$ cat src/rtl/gray_counter_conv.sv
// gray_counter_conv
//
// Parametrised binary/Gray counter with a programmable terminal count plus an
// independent, registered Gray-to-binary decode channel.
//
// The counter runs modulo MAX_COUNT+1. It supports up/down counting and a
// clamped synchronous load, and it flags each wrap with a one-cycle pulse.
// bin_out and gray_out come from the same edge, so they never disagree.
//
// Parameters:
//   WIDTH      counter / code width in bits (2..16)
//   MAX_COUNT  terminal binary count (1..2**WIDTH-1); 9 gives a BCD digit
//
// Ports:
//   clk            rising-edge clock
//   reset          asynchronous active-high reset
//   en             count enable
//   up             1 = count up, 0 = count down
//   load           synchronous load strobe (beats en)
//   load_bin       binary load value, clamped to MAX_COUNT
//   bin_out        registered binary count
//   gray_out       registered Gray code of bin_out
//   wrap           one-cycle pulse while the wrapped value is first shown
//   g2b_in         Gray value to decode
//   g2b_valid_in   qualifier for g2b_in
//   g2b_out        decoded binary, one cycle after g2b_in
//   g2b_valid_out  g2b_valid_in delayed one cycle
//   step_err       (only with GRAY_STEP_CHECK_EN) sticky flag, raised when a
//                  non-wrap count step changes gray_out in other than one bit
//
// Optional feature macro: GRAY_STEP_CHECK_EN
module gray_counter_conv #(
    parameter int WIDTH     = 4,
    parameter int MAX_COUNT = (2 ** WIDTH) - 1
) (
    input  logic             clk,
    input  logic             reset,
    input  logic             en,
    input  logic             up,
    input  logic             load,
    input  logic [WIDTH-1:0] load_bin,
    output logic [WIDTH-1:0] bin_out,
    output logic [WIDTH-1:0] gray_out,
    output logic             wrap,
    input  logic [WIDTH-1:0] g2b_in,
    input  logic             g2b_valid_in,
    output logic [WIDTH-1:0] g2b_out,
    output logic             g2b_valid_out
`ifdef GRAY_STEP_CHECK_EN
    ,
    output logic             step_err
`endif
);

    localparam logic [WIDTH-1:0] MAX_C = WIDTH'(MAX_COUNT);
    localparam logic [WIDTH-1:0] ONE_C = WIDTH'(1);

    logic [WIDTH-1:0] bin_q, bin_d;
    logic [WIDTH-1:0] gray_q, gray_d;
    logic             wrap_q, wrap_d;
    logic [WIDTH-1:0] g2b_q, g2b_d;
    logic             g2b_valid_q;

    // Next count: load beats enable, which beats hold. Both wrap points are
    // explicit, so a non-power-of-two terminal count never runs past MAX_C.
    always_comb begin
        bin_d  = bin_q;
        wrap_d = 1'b0;
        if (load) begin
            bin_d = (load_bin > MAX_C) ? MAX_C : load_bin;
        end else if (en) begin
            if (up) begin
                if (bin_q == MAX_C) begin
                    bin_d  = '0;
                    wrap_d = 1'b1;
                end else begin
                    bin_d = bin_q + ONE_C;
                end
            end else begin
                if (bin_q == '0) begin
                    bin_d  = MAX_C;
                    wrap_d = 1'b1;
                end else begin
                    bin_d = bin_q - ONE_C;
                end
            end
        end
        gray_d = bin_d ^ (bin_d >> 1);
    end

    // Gray-to-binary: each output bit is the XOR of all input bits at and
    // above its position. This uses the prefix-XOR from the MSB down.
    always_comb begin
        g2b_d = '0;
        for (int i = 0; i < WIDTH; i++) begin
            g2b_d[i] = ^(g2b_in >> i);
        end
    end

    // The counter and the decode channel are updated on the same edge. The
    // Gray code is registered from the next binary value, so the two
    // outputs never disagree.
    always_ff @(posedge clk or posedge reset) begin
        if (reset) begin
            bin_q       <= '0;
            gray_q      <= '0;
            wrap_q      <= 1'b0;
            g2b_q       <= '0;
            g2b_valid_q <= 1'b0;
        end else begin
            bin_q       <= bin_d;
            gray_q      <= gray_d;
            wrap_q      <= wrap_d;
            g2b_q       <= g2b_d;
            g2b_valid_q <= g2b_valid_in;
        end
    end

    assign bin_out       = bin_q;
    assign gray_out      = gray_q;
    assign wrap          = wrap_q;
    assign g2b_out       = g2b_q;
    assign g2b_valid_out = g2b_valid_q;

`ifdef GRAY_STEP_CHECK_EN
    logic             step_err_q;
    logic [WIDTH-1:0] step_diff;
    logic             step_bad;

    // Only plain count steps are judged. Loads and wraps may legally change
    // several bits, so they are excluded.
    assign step_diff = gray_q ^ gray_d;
    assign step_bad  = en && !load && !wrap_d && !$onehot(step_diff);

    // Sticky until reset so that a single bad step cannot be missed.
    always_ff @(posedge clk or posedge reset) begin
        if (reset) begin
            step_err_q <= 1'b0;
        end else if (step_bad) begin
            step_err_q <= 1'b1;
        end
    end

    assign step_err = step_err_q;
`endif

endmodule
$ cat config.mk
export PLATFORM = asap7
export DESIGN_NAME = gray_counter_conv
export DESIGN_NICKNAME = d
export VERILOG_FILES = /design/src/rtl/gray_counter_conv.sv
export SDC_FILE = /design/constraint.sdc
export NUM_CORES = 1
export LEC_CHECK = 0
export BUFFER_PORTS_ARGS = -buffer_cell BUFx2_ASAP7_75t_R
export CORE_ASPECT_RATIO = 0.8
export CORE_UTILIZATION = 45
export CORNER = BC
export DETAILED_ROUTE_END_ITERATION = 12
export GPL_TIMING_DRIVEN = 0
export PLACE_DENSITY = 0.85
export RECOVER_POWER = 100
export SYNTH_ARGS = -nofsm -noshare
export SYNTH_HDL_FRONTEND = slang
export SYNTH_SLANG_ARGS = --single-unit
$ cat constraint.sdc
# times in ps, capacitances in fF
create_clock -name clk -period 355 [get_ports clk]
set_clock_uncertainty 20 [all_clocks]
set_input_delay 17.75 -clock clk [delete_from_list [all_inputs] [get_ports clk]]
set_output_delay 17.75 -clock clk [all_outputs]
set_load 0.5 [all_outputs]
Yosys cells after proc, flatten, opt, wreduce, memory -nomap -nowiden --
Index checks and enable logic that the tools add are counted.
Storage, ports and cells: bits in registers 14, bits of input ports 14, output and inout port bits 14, word-level logic and storage cells 24
Operators by class: add/subtract/negate cells 2, equal/unequal tests 1, muxes and demuxes 10, bitwise operators 1, reductions and logical operators 5
Operators with widths (count):
- $mux W4 | 5
- $reduce_xor A4 Y1 | 4
- $mux W1 | 5
- $add A4 B1 Y4 const B | 1
- $eq A4 B4 Y1 const B | 1
- $logic_not A4 Y1 | 1
- $sub A4 B1 Y4 const B | 1
- $xor A4 B3 Y4 | 1

Longest topological paths before layout --
Gate-level depths: netlist (run 1).
word-level depth 6, mapped depth 6, depth with buffers taken out 6

Least setup slack after synthesis (run 1) --
No wires, ideal clock.
kind flip-flop to flip-flop, start reg bin_q[0], in the netlist bin_out[0], end reg gray_q[0], in the netlist gray_out[0], library setup time 14.7 ps, arrival time 165.4 ps, data required time 320.3 ps, slack 154.9 ps, cell stages (with the launch flop) 6, path buffers 0, clock period less this slack 200.1 ps, cell sequence DFFASRHQNx1 XOR2x2 AND2x2 XNOR2x2 OA21x2 XNOR2x2
On the way: word-level cells in the longest chain between the ends 6, elaborated cells between the ends (all ways) 10, those cells by class add/sub (2); eq/ne (1); mux (5); bitwise (1); reduce/logical (1)
RTL lines:
- from (decl) | line 58 | logic [WIDTH-1:0] bin_q, bin_d;
- from (signal assigned) | line 111 | bin_q <= bin_d;
- $sub A4 B1 Y4, or another cell as far along | line 84 | bin_d = bin_q - ONE_C;
- $mux W4, on equally long branches | line 80, 73
- $mux W4 | line 72 | if (up) begin
- $mux W4 (*) | line 71 | end else if (en) begin
- $mux W4 (*) | line 69 | if (load) begin
- $xor A4 B3 Y4 (*) | line 88 | gray_d = bin_d ^ (bin_d >> 1);
- net gray_d[0] | line 59 | logic [WIDTH-1:0] gray_q, gray_d;
- to (signal assigned) | line 112 | gray_q <= gray_d;
- to (decl) | line 59
The timed path passes the listed nets; every way through them passes the cells marked *.

Worst setup path in the final report (run 1) --
start reg bin_q[0], in the netlist bin_out[0], end reg gray_q[2], in the netlist gray_out[2]
On the way: word-level cells in the longest chain between the ends 6, elaborated cells between the ends (all ways) 10, those cells by class add/sub (2); eq/ne (1); mux (5); bitwise (1); reduce/logical (1)
RTL lines (line):
- $sub A4 B1 Y4, or another cell as far along | 84
- $mux W4, on equally long branches | 80, 73
- $mux W4 (*) | 72
- $mux W4 (*) | 71
- $mux W4 (*) | 69
- $xor A4 B3 Y4 (*) | 88
- net gray_d[2] | 59
Marks and branches as above.

==> results of run 1 <==
how the worst max path moves through the flow:
stage	startpoint	end	cells past startpoint
finish	bin_out[0]	gray_out[2]	7
detailed placement	bin_out[0]	gray_out[0]	5
global route	bin_out[0]	gray_out[2]	7
CTS	bin_out[0]	gray_out[2]	7
floorplan	bin_out[0]	gray_out[0]	5
global placement	bin_out[0]	gray_out[0]	5
worst register-to-register path, delay by kind of cell, from the launching register on:
kind / cells / stage delay [ps]
flip-flops: 1 / 62
XOR/XNOR: 2 / 38
AO/OA/AOI/OAI: 2 / 36
AND/OR/NAND/NOR: 1 / 26
buffers and inverters: 2 / 23
flip-flops by register name, summed over array words and instances, names as in the netlist:
name           count
bin_out            4
wrap               1
g2b_valid_out      1
gray_out           3
g2b_out            4
routing by layer:
layer / global-route usage / up-vias / wire (um)
M1: - / 307 / -
M2: 0.1088 / 394 / 60
M3: 0.1327 / 46 / 104
M4: 0.01816 / 19 / 18
M5: 0.03347 / 0 / 14
M6: 0 / 0 / 0
M7: 0 / - / 0
cell type report:
cell class	instances	area [sq um]
buffer	2	0.2187
clock buffer	4	0.2916
timing repair buffer	53	3.864
tap	30	0.8748
tie	13	0.5686
sequential	13	4.928
inverter	17	0.8019
multi-input combinational	32	3.864
fill	110	5.584
power breakdown:
part | total [mW] | switching (mW) | internal, mW
logic | 0.0597 | 0.0231 | 0.0367
clock network | 0.0325 | 0.0175 | 0.0150
registers | 0.0613 | 0.00477 | 0.0565
total | 0.154 | 0.0454 | 0.108
cell usage after synthesis:
master,count,share of area
INVx1,14,0.062
DFFASRHQNx1,13,0.50
OA21x2,5,0.052
XNOR2x1,4,0.071
XNOR2x2,4,0.065
XOR2x2,4,0.065
AND2x2,3,0.027
AND3x1,3,0.027
AO21x1,3,0.027
AND4x2,2,0.024
INVx2,2,0.012
NAND2x1,2,0.018
BUFx2,1,0.0074
BUFx6f,1,0.015
INVx4,1,0.0089
NOR2x1,1,0.0089
OR2x2,1,0.0089
TIEHIx1,1,0.0044
kinds of logic (layout without fill, tap and decap cells):
family | count (synthesis) | count (layout) | synth area share
AOI/OAI and AO/OA | 8 | 8 | 0.07829
xor gates and xnor gates | 12 | 12 | 0.2009
buffers and inverters | 19 | 76 | 0.1049
DFF | 13 | 13 | 0.4993
other | 1 | 13 | 0.004431
and+or+nand+nor | 12 | 12 | 0.1123
per-stage QoR:
stage / instance area, sq um / cells / util / total power [mW]
after detailed placement: 13.17 / 133 / 0.6271 / 0.1150
after floorplan: 10.40 / 77 / - / 0.09821
final: 15.41 / 164 / 0.7340 / 0.1536
after global placement: 13.17 / 133 / 0.6271 / 0.1140
after CTS: 15.43 / 164 / 0.7347 / 0.1539
after global routing: 15.41 / 164 / 0.7340 / 0.1589
==> out/metrics.csv, run 1 <==
stage;metric;value;unit
worst_hold_path;worst hold path class;in2reg;
sta;hold slack;3.390;ps
floorplanning;die height;6.189;um
routing;drt wl/cell;1.201;um
worst_setup_path;Crit. End Element;register;
power;total leakage power;7.935;nW
worst_hold_path;hold endpoint;g2b_out[3];
worst_setup_path;worst flop-to-flop path endpoint;gray_out[2];
worst_setup_path;CP arrival;216;ps
synth;Syn Inst Count;65;
synth;Seq cells post-synth;13;
finish;most common cell after layout, fill and taps aside;BUFx2;
worst_setup_path;CP peak stage delay;62;ps
floorplanning;die width;7.236;um
finish;Synth-to-Final Area Change;56.13;%
grt;GR Overflow Total;0;
synth;synthesized area;9.871;sq um
grt;GRT Total Usage;0.05994;
clocking;post-CTS sizing;0;
floorplanning;initial core utilization;0.4702;
routing;DRT antenna net count;0;
routing;via count;766;
sta;Max Slew Vio Count;0;
worst_setup_path;Worst path top cell family by delay;flip-flops;
status;status;finished clean;
floorplanning;row count;15;
worst_setup_path;Startpoint Class;register;
synth;post-synth cell types;18;
worst_setup_path;CP bufs+invs;2;
power;pwr dens;9964;mW/mm^2
sta;period utilisation layout;0.6141;
sta;fmax;4587;MHz
sta;RSZ-0062 raised after global routing;false;
finish;most frequent cells in the layout;BUFx2 (58), INVx1 (15), DFFASRHQNx1 (13), TIEHIx1 (13), OA21x2 (5);
clocking;H-tree levels;1;
sta;setup TNS;0;ps
sta;worst slew pin tran;77.30;ps
placed_design;pre-CTS setup slack;150.8;ps
sta;Final min period;218.0;ps
worst_setup_path;worst path required time;353;ps
placed_design;dpl hpwl;137.2;um
floorplanning;die area;44.78;sq um
routing;Via-to-Cell Ratio;4.671;
worst_hold_path;Hold Path Origin;g2b_in[3];
clocking;Hold Buf Count CTS;27;
clocking;TritonCTS clock tree;done;
worst_setup_path;flop-to-flop setup slack;137;ps
finish;# diodes;0;
clocking;Clock Path Buffers;2;
routing;Iter 0 DRT Violations;14;
worst_setup_path;CP max-delay cell;DFFASRHQNx1;
clocking;CTS buffer count;3;
synth;syn_area_per_cell;0.1519;sq um
routing;Pre-antenna DRT Iters;2;
routing;final WL;197;um
clocking;Sink Count;13;
worst_setup_path;CP Cell Sequence;INVx4 -> AND4x2 -> OA21x2 -> XNOR2x1 -> XNOR2x1 -> OA21x2 -> BUFx2;
flow_run;max_cap viols;0;
clocking;Post-CTS Setup Inserts;0;
synth;Ys Warns;1;
clocking;clock latency on the worst-skew pair;30;ps
worst_setup_path;Worst Path Max Fanout;5;
worst_setup_path;Worst R2R Start;bin_out[0];
placed_design;IO Port Bufs;26;
placed_design;RD Place Congestion;0.4579;
clocking;clk root buf;BUFx2;
power;VDD IR max;3.487;mV
grt;first-pass GRT wire length;331;um
grt;vias in the first global route;800;
floorplanning;I/O pins;28;
sta;Slew headroom;0.7584;
worst_setup_path;Reg2Reg Depth;7;
finish;fraction of layout cells with a size suffix above 1;0.5970;
floorplanning;core area;21.00;sq um
sta;worst setup margin;137.0;ps
synth;Seq/Total Area, Yosys;0.4993;
worst_setup_path;WS Path Type;reg2reg;
sta;Final Hold Fails;0;
worst_hold_path;hold path cells;4;
clocking;Reg clk slew, reported paths;17;ps
grt;largest net degree at the start of global routing;14;
routing;Remaining DRCs;0;
finish;Post-layout nets;149;
sta;Final setup viols;0;
Note: power is estimated with default switching activity, not from simulation.
==> run 2, diff against run 1 <==
ABC_AREA = 1   (was unset)
CORE_UTILIZATION = 44   (was 45)
PLACE_DENSITY = 0.86   (was 0.85)
clock period = 180 ps   (was 355 ps; I/O delays follow)
==> run 2 against run 1 <==
Against the previous run:
- the flow now finishes with violations (negative setup slack)
- clock power increased by 92%
- register-to-register slack worse by 140 ps
- critical path depth stayed put
- cell count is 10% higher
- highest routed layer unchanged
==> out/metrics.csv, run 2 <==
stage;metric;value;unit;change
synth;Seq cells post-synth;13;;unchanged
power;total leakage power;8.251;nW;was 7.935 nW
finish;Synth-to-Final Area Change;65.70;%;was 56.13%
clocking;TritonCTS clock tree;done;;unchanged
synth;compound-cell area share of the yosys netlist;0.09927;;was 0.07829
power;internal power;210.2;uW;was 108.2 uW
power;Sw Ratio;0.3058;;was 0.2954
status;failing checks;negative setup slack;;
routing;Remaining DRCs;0;;unchanged
grt;first-pass GRT wire length;332;um;was 331 um
clocking;Reg clk slew, reported paths;16;ps;was 17 ps
clocking;clock latency on the worst-skew pair;30;ps;about the same
finish;Post-layout nets;166;;was 149
floorplanning;core area;21.43;sq um;was 21.00 sq um
sta;Max Slew Vio Count;0;;unchanged
power;VDD IR max;7.437;mV;was 3.487 mV
worst_setup_path;WS Path Type;reg2reg;;unchanged
clocking;CTS buffer count;3;;unchanged
synth;Area contributors post-synth;DFFASRHQNx1 (49%), AOI21x1 (8.2%), INVx1 (7.0%), NAND2x1 (7.0%), XOR2x1 (5.3%);;was DFFASRHQNx1 (50%), XNOR2x1 (7.1%), XNOR2x2 (6.5%), XOR2x2 (6.5%), INVx1 (6.2%)
routing;via count;812;;was 766
sta;Final min period;187.6;ps;was 218.0 ps
worst_setup_path;worst path required time;178;ps;was 353 ps
sta;Final Hold Fails;0;;unchanged
synth;largest family of logic cells by synthesized area;simple AND/OR/NAND/NOR gates;;was XOR/XNOR gates
worst_setup_path;Crit. End Element;register;;unchanged
sta;fmax;5332;MHz;was 4587 MHz
grt;vias in the first global route;839;;was 800
worst_hold_path;worst hold path class;in2async;;was in2reg
floorplanning;I/O pins;28;;unchanged
finish;# diodes;0;;unchanged
finish;most frequent cells in the layout;BUFx2 (66), INVx1 (16), DFFASRHQNx1 (13), TIEHIx1 (13), NAND2x1 (8);;was BUFx2 (58), INVx1 (15), DFFASRHQNx1 (13), TIEHIx1 (13), OA21x2 (5)
finish;most common cell after layout, fill and taps aside;BUFx2;;unchanged
synth;post-synth cell types;17;;was 18
worst_setup_path;Worst Path Max Fanout;3;;was 5
sta;Slew headroom;0.8710;;was 0.7584
placed_design;IO Port Bufs;27;;was 26
synth;Syn Inst Count;70;;was 65
routing;DRT antenna net count;0;;unchanged
finish;fill cell count;97;;was 110
synth;syn_area_per_cell;0.1427;sq um;was 0.1519 sq um
synth;simple-gate portion of the synthesized area;0.1664;;was 0.1123
finish;fraction of layout cells with a size suffix above 1;0.5629;;was 0.5970
floorplanning;initial core utilization;0.4660;;was 0.4702
sta;Final setup viols;3;;was 0
grt;GRT Total Usage;0.06086;;was 0.05994
clocking;H-tree levels;1;;unchanged
synth;Main synth FF type;DFFASRHQNx1;;unchanged
worst_setup_path;CP arrival;185;ps;was 216 ps
synth;XOR/XNOR share of the synthesized area;0.1328;;was 0.2009
sta;RSZ-0062 raised after global routing;true;;was false
synth;synthesized area;9.987;sq um;was 9.871 sq um
power;Switch Pwr;92.57;uW;was 45.36 uW
power;pwr dens;18290;mW/mm^2;was 9964 mW/mm^2
sta;period utilisation layout;1.042;;was 0.6141
sta;worst setup margin;-7.564;ps;was 137.0 ps
placed_design;dpl hpwl;139.5;um;was 137.2 um
routing;final WL;200;um;was 197 um
status;status;finished with violations;;was finished clean
routing;Via-to-Cell Ratio;4.486;;was 4.671
synth;most instantiated cells after synthesis;INVx1 (16), DFFASRHQNx1 (13), NAND2x1 (8);;was INVx1 (14), DFFASRHQNx1 (13), OA21x2 (5)
synth;most frequent cell after synthesis;INVx1;;unchanged
synth;area leader, netlist;DFFASRHQNx1;;unchanged
power;clock share of power;0.206;;was 0.212
clocking;clk root buf;BUFx2;;unchanged
power;Seq pwr share;0.392;;was 0.399
floorplanning;die width;7.326;um;was 7.236 um
placed_design;pre-CTS setup slack;-14.88;ps;was 150.8 ps
placed_design;RD Place Congestion;0.4680;;was 0.4579
clocking;Sink Count;13;;unchanged
synth;post-synthesis adder-cell area fraction;0;;unchanged
synth;Seq/Total Area, Yosys;0.4934;;was 0.4993
routing;Pre-antenna DRT Iters;2;;unchanged
floorplanning;die height;6.261;um;was 6.189 um
worst_setup_path;Startpoint Class;register;;unchanged
sta;worst slew pin tran;41.27;ps;was 77.30 ps
power;Logic pwr share;0.402;;was 0.389
routing;drt wl/cell;1.105;um;was 1.201 um
synth;FFs w/ async S/R, synth;1.000;;unchanged
clocking;Clock Path Buffers;2;;unchanged
routing;Iter 0 DRT Violations;23;;was 14
floorplanning;die area;45.87;sq um;was 44.78 sq um
grt;GR Overflow Total;0;;unchanged
synth;share of the synthesized area in the top cell type;0.4934;;was 0.4993
synth;Ys Warns;1;;unchanged
flow_run;max_cap viols;0;;unchanged
floorplanning;row count;15;;unchanged
finish;fin util;0.7721;;was 0.7340
grt;largest net degree at the start of global routing;14;;unchanged
-- run 2: cell count changes after synthesis, sizes merged, moves of 3 or more --
cell   previous run  this run
AND3              3         0
OA21              5         0
XNOR2             8         3
NOR2              1         4
AOI21             0         7
NAND2             2         8
-- run 2: repair_timing --
action	CTS	global route
setup buffers	3	2
hold endpoints to repair	26	0
hold buffers	34	0
resized for setup	2	0
endpoints found under the setup margin	5	3
pin swaps	4	4
-- run 2: worst paths after layout --
kind	startpoint	to	slack [ps]	depth (start not counted)
setup / recovery	bin_out[0]	gray_out[1]	-8	7
hold / removal	reset	g2b_out[1]	0.3	5
setup reg to reg	bin_out[0]	gray_out[1]	-8	7
hold reg to reg	bin_out[3]	bin_out[3]	38	2
max in group asynchronous	reset	gray_out[2]	127	5
min in group clk	g2b_in[1]	g2b_out[1]	2	5
-- run 2: metal layers --
layer / share of wire / global-route usage / wire length, um
M5: 0.070 / 0.02915 / 14
M3: 0.51 / 0.1234 / 102
M2: 0.30 / 0.1116 / 59
M7: 0 / 0 / 0
M4: 0.12 / 0.03595 / 24
M6: 0 / 0 / 0
-- run 2: power by group through the flow --
stage / combinational, mW / sequential (mW) / clock (mW)
floorplan: 0.0619 / 0.122 / 0
global placement: 0.0921 / 0.123 / 0
detailed placement: 0.0933 / 0.123 / 0
CTS: 0.117 / 0.120 / 0.0636
global route: 0.127 / 0.119 / 0.0658
finish: 0.122 / 0.119 / 0.0623
-- run 2: worst max-delay path, cell delays in order (launching register included) --
cell         delay [ps]
DFFASRHQNx1          49
BUFx3                20
INVx2                 7
NAND2x1               7
AOI21x1              10
XOR2x2               26
AO21x2               20
XOR2x1               17
-- run 2: through the flow --
step	hold slack (ps)	power (mW)	instances	setup TNS [ps]	area, sq um
2_1_floorplan	-20.97	0.1838	82	-16.68	10.51
6_report	0.2955	0.3027	181	-21.40	16.55
3_3_place_gp	-9.872	0.2148	139	-34.98	13.36
5_1_grt	0.9617	0.3126	181	-37.08	16.55
3_5_place_dp	-9.852	0.2163	139	-40.72	13.36
4_1_cts	0.004413	0.2998	179	-23.95	16.37
-- run 2: cell type report --
type	count	area, sq um	share of cell area
clock buffer	4	0.2916	0.01762
inverter	19	0.8748	0.05286
tie	13	0.5686	0.03436
timing repair buffer	66	4.884	0.2952
tap	30	0.8748	0.05286
buffer	1	0.07290	0.004405
sequential	13	4.928	0.2978
multi-input combinational	35	4.053	0.2449
-- run 2: logic make-up (layout without fill, tap and decap cells) --
logic type      Yosys count  in the layout
buf+inv                  21             90
simple gates             18             18
flops                    13             13
compound gates            9              9
xor+xnor                  8              8
other cells               1             13
==> run 3, diff against run 2 <==
CORE_ASPECT_RATIO = unset   (was 0.8)
==> run 3 against run 2 <==
Against the previous run:
- global-route usage up 0.18 points
- combinational power about the same
- fmax is 1.3% lower
- critical endpoint is now gray_out[2]
- the flow still finishes with violations (negative setup slack)
- utilization is 0.13 points lower
- register-to-register slack worse by 3 ps
- wire length up 1.0%
- die area decreased by 0.25%
==> out/metrics.csv, run 3 (synthesis results as in run 2) <==
stage;metric;value;unit;change
sta;RSZ-0062 raised after global routing;true;;unchanged
grt;GR Overflow Total;0;;unchanged
clocking;clk root buf;BUFx2;;unchanged
worst_setup_path;Reg2Reg Depth;8;;was 7
sta;Max Slew Vio Count;0;;unchanged
sta;Slew headroom;0.8690;;was 0.8710
grt;vias in the first global route;889;;was 839
power;pwr dens;18100;mW/mm^2;was 18290 mW/mm^2
finish;most frequent cells in the layout;BUFx2 (67), INVx1 (16), DFFASRHQNx1 (13), TIEHIx1 (13);;was BUFx2 (66), INVx1 (16), DFFASRHQNx1 (13), TIEHIx1 (13), NAND2x1 (8)
sta;worst slew pin tran;41.92;ps;was 41.27 ps
routing;drt wl/cell;1.098;um;was 1.105 um
grt;GRT Total Usage;0.06266;;was 0.06086
clocking;Sink Count;13;;unchanged
clocking;Clock Path Buffers;2;;unchanged
placed_design;dpl hpwl;139.7;um;was 139.5 um
worst_setup_path;CP max-delay cell;DFFASRHQNx1;;unchanged
floorplanning;initial core utilization;0.4631;;was 0.4660
floorplanning;die width;6.764;um;was 7.326 um
finish;Synth-to-Final Area Change;66.43;%;was 65.70%
grt;first-pass GRT wire length;348;um;was 332 um
worst_setup_path;WS Path Type;reg2reg;;unchanged
finish;fraction of layout cells with a size suffix above 1;0.5667;;was 0.5629
routing;DRT antenna net count;0;;unchanged
flow_run;max_cap viols;0;;unchanged
sta;Final min period;190.1;ps;was 187.6 ps
power;total leakage power;8.223;nW;was 8.251 nW
sta;Final setup viols;3;;unchanged
worst_setup_path;Worst Path Max Fanout;3;;unchanged
worst_setup_path;CP Cell Sequence;NAND2x2 -> NOR2x1 -> NAND2x1 -> AOI21x1 -> INVx2 -> NAND2x1 -> AOI21x1 -> XOR2x1;;was BUFx3 -> INVx2 -> NAND2x1 -> AOI21x1 -> XOR2x2 -> AO21x2 -> XOR2x1
sta;period utilisation layout;1.056;;was 1.042
grt;largest net degree at the start of global routing;14;;unchanged
status;failing checks;negative setup slack;;unchanged
finish;Post-layout nets;165;;was 166
worst_setup_path;Startpoint Class;register;;unchanged
routing;via count;850;;was 812
routing;Remaining DRCs;0;;unchanged
placed_design;RD Place Congestion;0.4579;;was 0.4680
floorplanning;I/O pins;28;;unchanged
worst_setup_path;Crit. End Element;register;;unchanged
sta;fmax;5260;MHz;was 5332 MHz
floorplanning;core area;21.56;sq um;was 21.43 sq um
clocking;clock latency on the worst-skew pair;30;ps;about the same
routing;final WL;202;um;was 200 um
routing;Pre-antenna DRT Iters;2;;unchanged
sta;setup TNS;-25.28;ps;was -21.40 ps
clocking;CTS buffer count;3;;unchanged
clocking;TritonCTS clock tree;done;;unchanged
placed_design;DP Area;13.47;sq um;was 13.36 sq um
worst_hold_path;worst hold path class;in2reg;;was in2async
floorplanning;die area;45.75;sq um;was 45.87 sq um
worst_hold_path;hold path cells;5;;
placed_design;IO Port Bufs;27;;unchanged
floorplanning;row count;17;;was 15
worst_setup_path;CP peak stage delay;58;ps;was 49 ps
sta;worst setup margin;-10.10;ps;was -7.564 ps
finish;fin util;0.7708;;was 0.7721
worst_setup_path;worst path required time;176;ps;was 178 ps
routing;Via-to-Cell Ratio;4.620;;was 4.486
sta;Final Hold Fails;0;;unchanged
worst_setup_path;CP arrival;187;ps;was 185 ps
clocking;H-tree levels;1;;unchanged
finish;most common cell after layout, fill and taps aside;BUFx2;;unchanged
floorplanning;die height;6.764;um;was 6.261 um
finish;# diodes;0;;unchanged
status;status;finished with violations;;unchanged
clocking;Reg clk slew, reported paths;16;ps;about the same
finish;design area;16.62;sq um;was 16.55 sq um
routing;Iter 0 DRT Violations;14;;was 23
power;VDD IR max;6.898;mV;was 7.437 mV
-- run 3: routing by layer --
metal,global-route usage,vias to the layer above,routed length (um)
M6,0,0,0
M5,0.03645,0,19
M7,0,-,0
M3,0.1333,47,105
M4,0.02791,25,18
M1,-,341,-
M2,0.1095,437,59
-- run 3: critical path: cells and delay by family (launching register included) --
kind / cells / cell delay [ps]
simple gates: 4 / 46
flops: 1 / 58
buf+inv: 1 / 8
xor+xnor: 1 / 17
compound gates: 2 / 26
-- run 3: repair_timing --
action / 4_1_cts / 5_1_grt
resized for setup: 2 / 1
hold buffers: 35 / 0
pin swaps: 3 / 4
endpoints found under the setup margin: 5 / 3
hold endpoints to repair: 26 / 0
setup buffers: 3 / 0
-- run 3: through the flow --
stage	total power [mW]	setup WS [ps]	hold slack, ps	cells
after global routing	0.3122	-13.90	1.695	184
after floorplan	0.1838	-5.932	-20.97	82
final	0.3008	-10.10	1.802	184
after CTS	0.3006	-9.757	1.334	184
after global placement	0.2146	-12.64	-9.937	143
after detailed placement	0.2161	-15.46	-9.711	143
-- run 3: power breakdown --
part,internal (mW),switching [mW]
combinational,0.0677,0.0508
sequential,0.111,0.00907
clock,0.0295,0.0330
-- run 3: layout make-up --
type	count	area [sq um]
Tie cell	13	0.5686
Clock buffer	4	0.2916
Multi-Input combinational cell	35	4.112
Fill cell	102	4.943
Timing Repair Buffer	65	4.782
Inverter	19	0.8748
Buffer	1	0.07290
Tap cell	34	0.9914
Sequential cell	13	4.928
-- run 3: final timing paths --
| check | startpoint | end | slack (ps) |
|---|---|---|---|
| setup reg to reg | bin_out[1] | gray_out[2] | -10 |
| setup / recovery | bin_out[1] | gray_out[2] | -10 |
| max in group asynchronous | reset | g2b_out[2] | 114 |
| hold reg to reg | bin_out[3] | bin_out[3] | 36 |
| min in group asynchronous | reset | g2b_out[0] | 13 |
| hold / removal | g2b_in[1] | g2b_out[1] | 2 |
